===== config.mk =====
export PLATFORM = asap7
export DESIGN_NAME = prio_arbiter4_flat
export DESIGN_NICKNAME = d
export VERILOG_FILES = /design/src/rtl/prio_arbiter4_if.sv /design/src/rtl/prio_arbiter4.sv /design/src/flat_wrapper.sv
export SDC_FILE = /design/constraint.sdc
export NUM_CORES = 1
export LEC_CHECK = 0
export BUFFER_PORTS_ARGS = -buffer_cell BUFx2_ASAP7_75t_R
export CAP_MARGIN = 20
export CORE_ASPECT_RATIO = 0.75
export CORE_MARGIN = 1
export CORE_UTILIZATION = 57
export CORNER = BC
export CTS_CLUSTER_SIZE = 14
export DETAILED_ROUTE_END_ITERATION = 10
export PLACE_DENSITY = 0.8
export SETUP_SLACK_MARGIN = 40.0
export SLEW_MARGIN = 20
export SYNTH_ARGS = -nofsm -noshare
export SYNTH_HDL_FRONTEND = slang
export SYNTH_SLANG_ARGS = --single-unit
export TNS_END_PERCENT = 10

===== constraint.sdc =====
# times in ps, capacitances in fF
create_clock -name clk -period 267 [get_ports clk]
set_clock_uncertainty 5 [all_clocks]
set_input_delay 13.35 -clock clk [delete_from_list [all_inputs] [get_ports clk]]
set_output_delay 13.35 -clock clk [all_outputs]
set_load 1 [all_outputs]

===== src/rtl/prio_arbiter4_if.sv =====
// rtl/prio_arbiter4_if.sv - request/grant bundle between clients and prio_arbiter4
interface prio_arbiter4_if;
    logic [3:0] req;
    logic [3:0] gnt;
    logic [1:0] gnt_id;
    logic       gnt_valid;
    logic       busy;

    // Client side: raises requests, observes the grant.
    modport master (
        output req,
        input  gnt,
        input  gnt_id,
        input  gnt_valid,
        input  busy
    );

    // Arbiter side: samples requests, drives the registered grant.
    modport slave (
        input  req,
        output gnt,
        output gnt_id,
        output gnt_valid,
        output busy
    );
endinterface


===== src/rtl/prio_arbiter4.sv =====
// rtl/prio_arbiter4.sv - 4-way registered arbiter with hold limit; PRIO_ARBITER4_ROUND_ROBIN_EN selects rotating priority
module prio_arbiter4 #(
    parameter int MAX_HOLD = 8
) (
    input  logic           clk,
    input  logic           rst_n,
    prio_arbiter4_if.slave bus
);

    if (MAX_HOLD < 2 || MAX_HOLD > 255) begin : g_bad_max_hold
        $error("prio_arbiter4: MAX_HOLD must be in 2..255");
    end

    // Last hold_cnt value of a grant; reaching it forces the release.
    localparam logic [7:0] HOLD_LAST = 8'(MAX_HOLD - 1);

    typedef enum logic [1:0] {
        IDLE    = 2'd0,
        GRANT   = 2'd1,
        RELEASE = 2'd2
    } state_t;

    state_t     state,       state_d;
    logic [3:0] gnt_q,       gnt_d;
    logic [1:0] gnt_id_q,    gnt_id_d;
    logic       gnt_valid_q, gnt_valid_d;
    logic       busy_q,      busy_d;
    logic [7:0] hold_cnt,    hold_cnt_d;
    logic [1:0] last_id,     last_id_d;
    logic [1:0] win_id;
    logic       release_now;

`ifdef PRIO_ARBITER4_ROUND_ROBIN_EN
    // Rotating priority: start just below the previous owner and walk down with wrap.
    // Scanning from lowest to highest priority lets the last hit be the winner.
    always_comb begin
        logic [1:0] cand;
        cand   = 2'd0;
        win_id = last_id - 2'd1;
        for (int k = 3; k >= 0; k--) begin
            cand = last_id - 2'd1 - 2'(k);
            if (bus.req[cand]) begin
                win_id = cand;
            end
        end
    end
`else
    // Fixed priority: highest set request bit wins.
    always_comb begin
        win_id = 2'd0;
        if (bus.req[3]) begin
            win_id = 2'd3;
        end else if (bus.req[2]) begin
            win_id = 2'd2;
        end else if (bus.req[1]) begin
            win_id = 2'd1;
        end else begin
            win_id = 2'd0;
        end
    end

    // last_id only steers rotation; in fixed mode it is kept for visibility only.
    logic unused_last_id;
    assign unused_last_id = ^last_id;
`endif

    // Owner gives up the resource when it drops its request or hits the hold limit.
    assign release_now = !bus.req[gnt_id_q] || (hold_cnt == HOLD_LAST);

    // Next-state and next-output decode for the IDLE -> GRANT -> RELEASE cycle.
    always_comb begin
        state_d     = state;
        gnt_d       = gnt_q;
        gnt_id_d    = gnt_id_q;
        gnt_valid_d = gnt_valid_q;
        busy_d      = busy_q;
        hold_cnt_d  = hold_cnt;
        last_id_d   = last_id;

        unique case (state)
            IDLE: begin
                if (|bus.req) begin
                    state_d     = GRANT;
                    gnt_d       = 4'b0001 << win_id;
                    gnt_id_d    = win_id;
                    gnt_valid_d = 1'b1;
                    busy_d      = 1'b1;
                    hold_cnt_d  = 8'd0;
                end else begin
                    gnt_d       = 4'b0000;
                    gnt_valid_d = 1'b0;
                    busy_d      = 1'b0;
                end
            end
            GRANT: begin
                // Counter saturates so a long grant can never wrap past the limit.
                if (hold_cnt != HOLD_LAST) begin
                    hold_cnt_d = hold_cnt + 8'd1;
                end
                if (release_now) begin
                    state_d     = RELEASE;
                    gnt_d       = 4'b0000;
                    gnt_valid_d = 1'b0;
                    busy_d      = 1'b1;
                    last_id_d   = gnt_id_q;
                end
            end
            RELEASE: begin
                // Dead cycle separating two owners on the shared resource.
                state_d = IDLE;
                busy_d  = 1'b0;
            end
            default: begin
                state_d     = IDLE;
                gnt_d       = 4'b0000;
                gnt_valid_d = 1'b0;
                busy_d      = 1'b0;
            end
        endcase
    end

    // State and output registers; reset clears everything including last_id.
    always_ff @(posedge clk) begin
        if (!rst_n) begin
            state       <= IDLE;
            gnt_q       <= 4'b0000;
            gnt_id_q    <= 2'd0;
            gnt_valid_q <= 1'b0;
            busy_q      <= 1'b0;
            hold_cnt    <= 8'd0;
            last_id     <= 2'd0;
        end else begin
            state       <= state_d;
            gnt_q       <= gnt_d;
            gnt_id_q    <= gnt_id_d;
            gnt_valid_q <= gnt_valid_d;
            busy_q      <= busy_d;
            hold_cnt    <= hold_cnt_d;
            last_id     <= last_id_d;
        end
    end

    // Registered grant must be one-hot-or-zero and consistent with gnt_valid.
    always_ff @(posedge clk) begin
        if (rst_n) begin
            assert ($onehot0(gnt_q));
            assert (gnt_valid_q == (|gnt_q));
        end
    end

    assign bus.gnt       = gnt_q;
    assign bus.gnt_id    = gnt_id_q;
    assign bus.gnt_valid = gnt_valid_q;
    assign bus.busy      = busy_q;

endmodule


===== src/flat_wrapper.sv =====
// flat-port wrapper written by rule: the top's interface ports become plain ports
module prio_arbiter4_flat 
#(
    parameter int MAX_HOLD = 8
)
  (clk, rst_n, bus_req, bus_gnt, bus_gnt_id, bus_gnt_valid, bus_busy);
  prio_arbiter4_if bus_i ();
  input  logic clk;
  input  logic rst_n;
  input wire logic [$bits(bus_i.req)-1:0] bus_req;
  output wire logic [$bits(bus_i.gnt)-1:0] bus_gnt;
  output wire logic [$bits(bus_i.gnt_id)-1:0] bus_gnt_id;
  output wire logic [$bits(bus_i.gnt_valid)-1:0] bus_gnt_valid;
  output wire logic [$bits(bus_i.busy)-1:0] bus_busy;
  assign bus_i.req = bus_req;
  assign bus_gnt = bus_i.gnt;
  assign bus_gnt_id = bus_i.gnt_id;
  assign bus_gnt_valid = bus_i.gnt_valid;
  assign bus_busy = bus_i.busy;
  prio_arbiter4 #(.MAX_HOLD(MAX_HOLD)) u_core (.clk(clk), .rst_n(rst_n), .bus(bus_i));
endmodule

# Word-level counts from Yosys, hierarchy flattened
# Index checks and enable logic that the tools add are counted.
dict set report totals {
  elab_cells 45
  ff_bits 18
  input_bits 6
  out_inout_bits 8
}
dict set report op_classes {
  bitwise 1
  shift 1
  n_reduce_logical 9
  n_lt_le_gt_ge 1
  addsub 1
  muxes 19
  n_eq_ne 7
}
# cell n
set ops {}
lappend ops {{$mux W8} 2}
lappend ops {{$pmux W8 S2} 1}
lappend ops {{$pmux W4 S3} 1}
lappend ops {{$add A8 B1 Y8 const B} 1}
lappend ops {{$eq A8 B3 Y1 const B} 1}
lappend ops {{$mux W2} 4}
lappend ops {{$mux W4} 2}
lappend ops {{$ne A8 B3 Y1 const B} 1}
lappend ops {{$ne A2 B1 Y1 const B} 3}
lappend ops {{$reduce_and A2 Y1} 3}
lappend ops {{$mux W1} 5}
lappend ops {{$pmux W2 S2} 1}
lappend ops {{$reduce_or A4 Y1} 1}
lappend ops {{$shl A1 B2 Y4 const A} 1}
lappend ops {{$lt A2 B3 Y1 const B} 1}
lappend ops {{$pmux W1 S3} 1}
lappend ops {{$reduce_and A3 Y1} 1}
lappend ops {{$bmux W1 S2} 1}
lappend ops {{$eq A2 B1 Y1 const B} 1}
lappend ops {{$eq A2 B2 Y1 const B} 1}
lappend ops {{$logic_not A2 Y1} 1}
lappend ops {{$pmux W1 S2} 1}
lappend ops {{$reduce_bool A2 Y1} 1}
lappend ops {{$logic_not A1 Y1} 1}
lappend ops {{2 further kinds} 2}

# Depth between registers and ports, before layout
# Gate-level depths: netlist (run 1).
dict set report logic_depth {
  ltp_word 6
  mapped_depth 6
  depth_no_buf 5
}

# Least setup slack after synthesis (run 1)
# Ideal clock, no wire load.
dict set report synth_path {
  path_kind {register to register}
  startpoint {register u_core.hold_cnt[5]}
  endpoint {register u_core.hold_cnt[2]}
  setup_ps 15.3
  period_less_slack_ps 197.6
  required_ps 246.7
  n_path_buf 0
  slack_ps 69.4
  stages_incl_launch_ff 6
  t_arrival_ps 177.4
  path_cell_list {DFFHQNx1 > AND5x2 > AOI211x1 > NOR2x1 > AND2x4 > AO221x2}
}
dict set report synth_via {
  elab_chain_cells 3
}
# item line_no
set synth_lines {}
lappend synth_lines {{start: declaration} prio_arbiter4.sv:28} ;# logic [7:0] hold_cnt, hold_cnt_d;
lappend synth_lines {{start signal: assignment} prio_arbiter4.sv:138} ;# hold_cnt <= hold_cnt_d;
lappend synth_lines {{$ne A8 B3 Y1} prio_arbiter4.sv:97} ;# if (hold_cnt != HOLD_LAST) begin
lappend synth_lines {{$ne A2 B1 Y1 (no source line)} --}
lappend synth_lines {{$reduce_and A3 Y1 (no source line)} --}
# Every way passes these cells.
# A chain may end at the register's enable or synchronous reset.

# Worst setup path in the final report (run 1)
# Same ends and word-level chain as after synthesis.

==> impl_metrics.ini, run 1 <==
[critical_path]
crit_type = reg -> reg
rr_startpoint = u_core.hold_cnt[5]
critical_path.endpoint_type = flop
critPathMaxFanout = 7
cp_data_required_time_ps = 288
reg2reg_depth = 5
r2r_slack_ps = 58
cp-start-kind = flop
critical_path.startpoint = u_core.hold_cnt[5]
r2r_end = u_core.hold_cnt[2]
cp.arrival_ps = 230
endpoint = u_core.hold_cnt[2]

[power_and_ir_drop]
seq_power_share_pct = 51.7
peakVddDrop_v = 0.00498
p_total_w = 0.000235
pwr-share-clk_pct = 19.6
switchingPower_w = 0.0000753
p_per_area_nw_per_um2 = 14300
power.internal_w = 0.000159
p_leak_nw = 9.70
switching_share_pct = 32.1
p_comb_share_pct = 28.7

[global_routing]
grt_pass1_wl_um = 418
groute.usage.overall_pct = 6.68
grt_pass1_vias = 949
overflow = 0
grt_start_max_net_pins = 21

[die]
num_rows = 15
dieArea_um2 = 50.2
core_area_um2 = 23.4
ios = 14
die_w_um = 7.86
initial_core_util_pct = 62.7
die_y_um = 6.39

[logic_synthesis]
yosys_warnings = 1
synthCells = 122
postSynthAreaPerCell_um2 = 0.120
synth_seq_cells = 18
syn-num-nets = 128
syn_area_um2 = 14.7
yosysSeqAreaShare_pct = 35.8
ys_types = 28

[timing]
drv_slew = 0
period_share_pct = 78.3
fmax_mhz = 4780
slew-limit-headroom_pct = 81.1
hold_viol_final = 0
whs_ps = 3.57
layout_min_cycle_time_ps = 209
rsz0062_at_grt = no
worst-slew-pin-transition_ps = 60.5
setup_viol = 0
final.setup.tns_ps = 0

[cells_and_area]
nets = 142
final_common_cell = INVx1
regArea_um2 = 5.25
multi_input_area_um2 = 8.08
fin_cells = 164
drive_above_1_share_pct = 32.8
final_util_pct = 70.2
area_growth_pct = 11.9
final_cell_mix = INVx1 (24), DFFHQNx1 (18), BUFx2 (16), AND2x2 (11), AND3x1 (8)
n_fill_cell = 116
antennaDiodeCount = 0

[cts]
cts_tree = done
path_clk_slew_ps = 22
cts_setup_buffers = 0
clock-root-buffer = BUFx2
ctsHoldBuffers = 0
cts_resized = 0
htreeDepth = 1
clk_latency_ps = 33
cts_num_sinks = 18
cts_buffers = 3
clockBufferDepth = 2

[placed_design]
dp_hpwl_um = 189
dp.cells = 161
io_buffers = 13
place.gp.congestion = 0.501

[drt]
viasPerCell = 6.77
firstDrtPassIters = 2
drtIter0Drc = 56
vias = 1111
drc_errors = 0
wl_per_cell_um = 1.53
ant_nets = 0
drt-total-wl_um = 251

[min_path]
hold_class = in -> reg
hp-start = bus_req[1]

[run_status]
status = finished clean

[job]
maxCapViolations = 0
-- power groups by stage --
stage / Combinational (W) / Sequential (W) / Clock [W]
floorplan: 0.0000563 / 0.000123 / 0
global placement: 0.0000663 / 0.000125 / 0
detailed placement: 0.0000669 / 0.000125 / 0
CTS: 0.0000672 / 0.000121 / 0.0000464
global route: 0.0000703 / 0.000122 / 0.0000499
finish: 0.0000674 / 0.000121 / 0.0000461
-- state kept, by name (all words and copies together) (netlist names) --
register              cells
u_core.bus.gnt_id         2
u_core.bus.gnt_valid      1
u_core.state              2
u_core.bus.busy           1
u_core.bus.gnt            4
u_core.hold_cnt           8
-- worst min path at each step --
stage	slack [ps]	cells past startpoint	endpoint
finish	4	4	u_core.bus.gnt[0]
global route	4	4	u_core.bus.gnt[0]
CTS	3	4	u_core.bus.gnt[0]
detailed placement	32	1	u_core.bus.busy
global placement	31	1	u_core.bus.busy
floorplan	23	3	u_core.bus.gnt[0]
-- cells in the mapped netlist --
master | instances | area share (%)
AND5x1 | 3 | 2.4
OA211x2 | 3 | 2.4
AND4x2 | 2 | 1.6
OR3x1 | 2 | 1.2
AO22x1 | 3 | 2.7
NOR3x1 | 1 | 1.1
AO221x2 | 2 | 2.2
BUFx2 | 4 | 2.0
OAI21x1 | 2 | 1.6
OR3x2 | 1 | 0.70
OR5x1 | 1 | 0.80
AND4x1 | 2 | 1.4
AND2x4 | 1 | 0.99
NAND2x1 | 4 | 2.4
OAI22x1 | 1 | 0.99
AO21x1 | 7 | 4.2
AND5x2 | 1 | 2.0
OR4x1 | 1 | 0.70
AO32x1 | 6 | 4.8
NOR2x1 | 5 | 3.0
AND3x1 | 8 | 4.8
OA21x2 | 6 | 4.2
DFFHQNx1 | 18 | 36
AND2x2 | 11 | 6.6
INVx1 | 24 | 7.2
OR2x2 | 1 | 0.60
AOI211x1 | 1 | 1.2
AOI21x1 | 1 | 0.80
-- through the flow --
| step | instance area [um^2] | setup slack, ps |
|---|---|---|
| after floorplan | 14.7 | 69.4 |
| after global placement | 16.2 | 61.8 |
| after detailed placement | 16.2 | 57.2 |
| after CTS | 16.4 | 59.6 |
| after global routing | 16.4 | 54.2 |
| final | 16.4 | 58.0 |
-- area by class of cell --
| type | instances | share of cell area, % |
|---|---|---|
| sequential | 18 | 32.0 |
| multi-input combinational | 76 | 49.2 |
| clock buffer | 3 | 1.33 |
| tap | 30 | 5.33 |
| timing repair buffer | 13 | 5.77 |
| inverter | 24 | 6.39 |
-- per-layer routing --
layer  up-vias  global-route usage, %  wire length (um)
M1         455                      -                 -
M5           0                   3.78                13
M4          12                   2.74                20
M6           0                      0                 0
M3          71                   9.97               106
M7           -                      0                 0
M2         573                   17.1               110
-- critical path, cell delays in order, from the launching register on --
cell	delay (ps)
DFFHQNx1	54
AND5x2	35
AOI211x1	34
NOR2x1	28
AND2x4	21
AO221x2	23
-- cells by family (layout without fill, tap and decap cells) --
logic type | after synthesis | in the layout | synth area share [%]
buf+inv | 28 | 40 | 9.15
simple gates | 44 | 44 | 30.1
flops | 18 | 18 | 35.8
compound gates | 32 | 32 | 25.0
Note: power is estimated with default switching activity, not from simulation.
==> inputs of run 2 (changes only) <==
Clock period 267 ps to 200 ps, I/O delays scaled along.
==> impl_metrics.ini, run 2 (synthesis results as in run 1) <==
[timing]
fmax_mhz = 5420
period_share_pct = 92.3
slew-limit-headroom_pct = 81.8
hold_viol_final = 0
final.setup.tns_ps = 0
rsz0062_at_grt = yes
layout_min_cycle_time_ps = 185
worst-slew-pin-transition_ps = 58.1
drv_slew = 0
setup_viol = 0

[critical_path]
slowest_stage = DFFHQNx1
cp_data_required_time_ps = 222
endpoint = u_core.hold_cnt[2]
rr_startpoint = u_core.hold_cnt[4]
critical_path.endpoint_type = flop
r2r_slack_ps = 15
worstSetupPathDepth = 5
slowest_delay_ps = 45
cp.arrival_ps = 206
critPathMaxFanout = 6
r2r_end = u_core.hold_cnt[2]
critical_path.startpoint = u_core.hold_cnt[4]
path_cells = AND5x2 -> AOI211x1 -> NOR2x1 -> AND2x4 -> AO221x2
cp_top_family = simple AND/OR/NAND/NOR gates
critPathBufInv = 0
cp-start-kind = flop
crit_type = reg -> reg
reg2reg_depth = 5

[die]
ios = 14
initial_core_util_pct = 62.7
die_w_um = 7.86
num_rows = 15
dieArea_um2 = 50.2
die_y_um = 6.39
core_area_um2 = 23.4

[job]
maxCapViolations = 0

[cts]
cts_tree = done
path_clk_slew_ps = 24
htreeDepth = 1
clockBufferDepth = 2
cts_num_sinks = 18
clk_latency_ps = 34
clock-root-buffer = BUFx2
cts_buffers = 3

[drt]
firstDrtPassIters = 2
drc_errors = 0
vias = 1201
drt-total-wl_um = 274
viasPerCell = 6.71
drtIter0Drc = 41
ant_nets = 0
wl_per_cell_um = 1.53

[run_status]
status = finished clean

[power_and_ir_drop]
power.internal_w = 0.000232
switchingPower_w = 0.000106
p_leak_nw = 11.4
p_comb_share_pct = 30.0
p_total_w = 0.000337
seq_power_share_pct = 47.3
pwr-share-clk_pct = 22.7
peakVddDrop_v = 0.00975
switching_share_pct = 31.3
p_per_area_nw_per_um2 = 19000

[cells_and_area]
largest_reg_flops = 8
final_util_pct = 75.9
regMostFlops = u_core.hold_cnt
antennaDiodeCount = 0
area_growth_pct = 21.1
final_area_um2 = 17.8
drive_above_1_share_pct = 40.3
n_fill_cell = 132
nets = 156
final_common_cell = INVx1
final_cell_mix = INVx1 (24), BUFx2 (17), DFFHQNx1 (17), BUFx3 (13), AND2x2 (11)

[min_path]
hp-start = bus_req[0]
hold_class = in -> reg

[placed_design]
place.gp.congestion = 0.503
place_area_um2 = 17.1
io_buffers = 13
dp_hpwl_um = 212

[global_routing]
groute.usage.overall_pct = 7.03
overflow = 0
grt_pass1_wl_um = 451
grt_pass1_vias = 1071
grt_start_max_net_pins = 20
[run 2: power groups by stage]
stage	clock network, W	logic, W	registers, W
6_report	0.0000766	0.000101	0.000159
5_1_grt	0.0000811	0.000106	0.000160
4_1_cts	0.0000782	0.000101	0.000159
3_5_place_dp	0	0.000100	0.000165
3_3_place_gp	0	0.0000998	0.000165
2_1_floorplan	0	0.0000754	0.000164
[run 2: worst min-delay path by stage]
stage | end | slack, ps | depth (start not counted)
after CTS | u_core.bus.gnt_id[0] | 2 | 4
after global placement | u_core.bus.busy | 31 | 1
after detailed placement | u_core.bus.busy | 32 | 1
final | u_core.bus.gnt_id[0] | 2 | 4
after global routing | u_core.bus.gnt_id[0] | 3 | 4
after floorplan | u_core.bus.gnt[0] | 20 | 3
[run 2: worst register-to-register path, delay by kind of cell (launching register included)]
kind | cells | stage delay, ps
DFF | 1 | 45
AOI/OAI and AO/OA | 2 | 50
and+or+nand+nor | 3 | 77
[run 2: layout make-up]
class / count / area (um^2) / area share [%]
clock buffer: 4 / 0.335 / 1.89
inverter: 24 / 1.05 / 5.91
multi-input combinational: 76 / 8.08 / 45.5
sequential: 18 / 5.26 / 29.6
tap: 30 / 0.875 / 4.93
timing repair buffer: 27 / 2.16 / 12.2
[run 2: layer usage]
metal	global-route usage, %	share of wire, %	up-vias	wire (um)
M1	-	-	484	-
M4	3.16	14	13	38
M6	0	0	0	0
M3	11.9	42	85	116
M7	0	0	-	0
M2	17.9	40	619	109
M5	1.89	3.3	0	9
[run 2: repair_timing]
item | CTS | global route
hold buffers | 1 | 0
endpoints found under the setup margin | 16 | 16
setup buffers | 3 | 0
pin swaps | 1 | 0
hold endpoints to repair | 1 | 0
gates resized for setup | 0 | 0
[run 2: metrics by stage]
step / hold slack [ps] / setup slack (ps) / cells
2_1_floorplan: 19.7 / 8.76 / 122
3_3_place_gp: 31.2 / 12.2 / 171
3_5_place_dp: 31.5 / 8.32 / 171
4_1_cts: 1.66 / 18.0 / 179
5_1_grt: 2.53 / 12.1 / 179
6_report: 2.35 / 15.4 / 179
==> inputs of run 3 (changes only) <==
==> constraint.sdc (replaced) <==
# times in ps, capacitances in fF
create_clock -name clk -period 200 [get_ports clk]
set_clock_uncertainty 5 [all_clocks]
set_input_delay 40 -clock clk [delete_from_list [all_inputs] [get_ports clk]]
set_output_delay 40 -clock clk [all_outputs]
set_load 1 [all_outputs]
==> impl_metrics.ini, run 3 (synthesis results as in run 1) <==
[timing]
hold_viol_final = 0
drv_slew = 0
fmax_mhz = 5450
whs_ps = 30.0
final.setup.tns_ps = 0
worst_slack_ps = 16.7
layout_min_cycle_time_ps = 183
slew-limit-headroom_pct = 81.8
setup_viol = 0
worst-slew-pin-transition_ps = 58.2
rsz0062_at_grt = yes
period_share_pct = 91.7

[power_and_ir_drop]
p_per_area_nw_per_um2 = 18900
peakVddDrop_v = 0.00873
p_leak_nw = 11.0

[cells_and_area]
area_growth_pct = 19.1
fin_cells = 176
n_fill_cell = 123
final_common_cell = INVx1
nets = 153
largest_reg_flops = 8
regArea_um2 = 5.26
final_cell_mix = INVx1 (24), BUFx2 (17), DFFHQNx1 (17), AND2x2 (11), BUFx3 (11)
drive_above_1_share_pct = 39.0
antennaDiodeCount = 0
final_util_pct = 74.6
multi_input_area_um2 = 8.08
regMostFlops = u_core.hold_cnt

[critical_path]
slowest_delay_ps = 48
path_cells = AND5x2 -> AOI211x1 -> NOR2x1 -> AND2x4 -> AO221x2
cp_data_required_time_ps = 223
critPathBufInv = 0
critical_path.endpoint_type = flop
critPathMaxFanout = 6
slowest_stage = DFFHQNx1
cp_top_family = simple AND/OR/NAND/NOR gates
crit_type = reg -> reg
cp-start-kind = flop
cp.arrival_ps = 206

[cts]
path_clk_slew_ps = 23
ctsHoldBuffers = 0
cts_buffers = 3
clockBufferDepth = 2
cts_resized = 0
clock-root-buffer = BUFx2
cts_tree = done
clk_latency_ps = 34
cts_num_sinks = 18
htreeDepth = 1

[drt]
wl_per_cell_um = 1.48
ant_nets = 0
viasPerCell = 6.55
drtIter0Drc = 51
drt-total-wl_um = 260
vias = 1152
drc_errors = 0
firstDrtPassIters = 4

[global_routing]
grt_pass1_wl_um = 432
overflow = 0
grt_pass1_vias = 1020
grt_start_max_net_pins = 20
groute.usage.overall_pct = 6.69

[placed_design]
dp.cells = 171
place.gp.congestion = 0.505
dp_hpwl_um = 198
post-place-ws_ps = 11.8
io_buffers = 13

[die]
dieArea_um2 = 50.2
die_y_um = 6.39
initial_core_util_pct = 62.7
core_area_um2 = 23.4
num_rows = 15
die_w_um = 7.86
ios = 14

[job]
maxCapViolations = 0

[run_status]
status = finished clean

[min_path]
hold_class = in -> reg
==> run 3: cell type report <==
cell class              instances  area share, %
well taps                      30           5.01
multi-input cells              76           46.2
repair buffers                 24           10.9
inverters                      24           6.01
flip-flops and latches         18           30.1
clock buffers                   4           1.67
==> run 3: final timing paths <==
| check | startpoint | endpoint | slack [ps] | cells after the start |
|---|---|---|---|---|
| worst max-delay path | u_core.hold_cnt[6] | u_core.hold_cnt[2] | 17 | 5 |
| worst max register to register | u_core.hold_cnt[6] | u_core.hold_cnt[2] | 17 | 5 |
| worst min-delay path | bus_req[1] | u_core.bus.gnt[0] | 30 | 4 |
| worst min register to register | u_core.bus.busy | u_core.bus.busy | 32 | 1 |
==> run 3: power breakdown <==
group	switching (W)	total (W)	internal, W
registers	0.0000104	0.000160	0.000150
logic	0.0000509	0.000101	0.0000497
clock network	0.0000419	0.0000687	0.0000268
==> run 3: layer usage <==
layer	part of all wire [%]	vias up	wire length [um]	track usage [%]
M1	-	478	-	-
M2	42	585	110	18.1
M3	42	77	109	10.3
M4	12	12	32	2.82
M5	3.1	0	8	2.06
M6	0	0	0	0
M7	0	-	0	0
==> run 3: what timing repair did <==
| action | CTS | global route |
|---|---|---|
| setup buffers | 1 | 0 |
| endpoints found under the setup margin | 16 | 17 |
| pin swaps | 2 | 0 |
==> run 3: stage by stage <==
| stage | cell area, um^2 | total power, W |
|---|---|---|
| global placement | 17.1 | 0.000265 |
| floorplan | 14.7 | 0.000240 |
| global route | 17.5 | 0.000340 |
| finish | 17.5 | 0.000330 |
| CTS | 17.5 | 0.000331 |
| detailed placement | 17.1 | 0.000266 |
==> run 3: tightest hold or removal path, delay by kind of cell <==
| kind | cells | cell delay, ps |
|---|---|---|
| buffers and inverters | 2 | 19 |
| AO/OA/AOI/OAI | 1 | 13 |
| AND/OR/NAND/NOR | 1 | 10 |
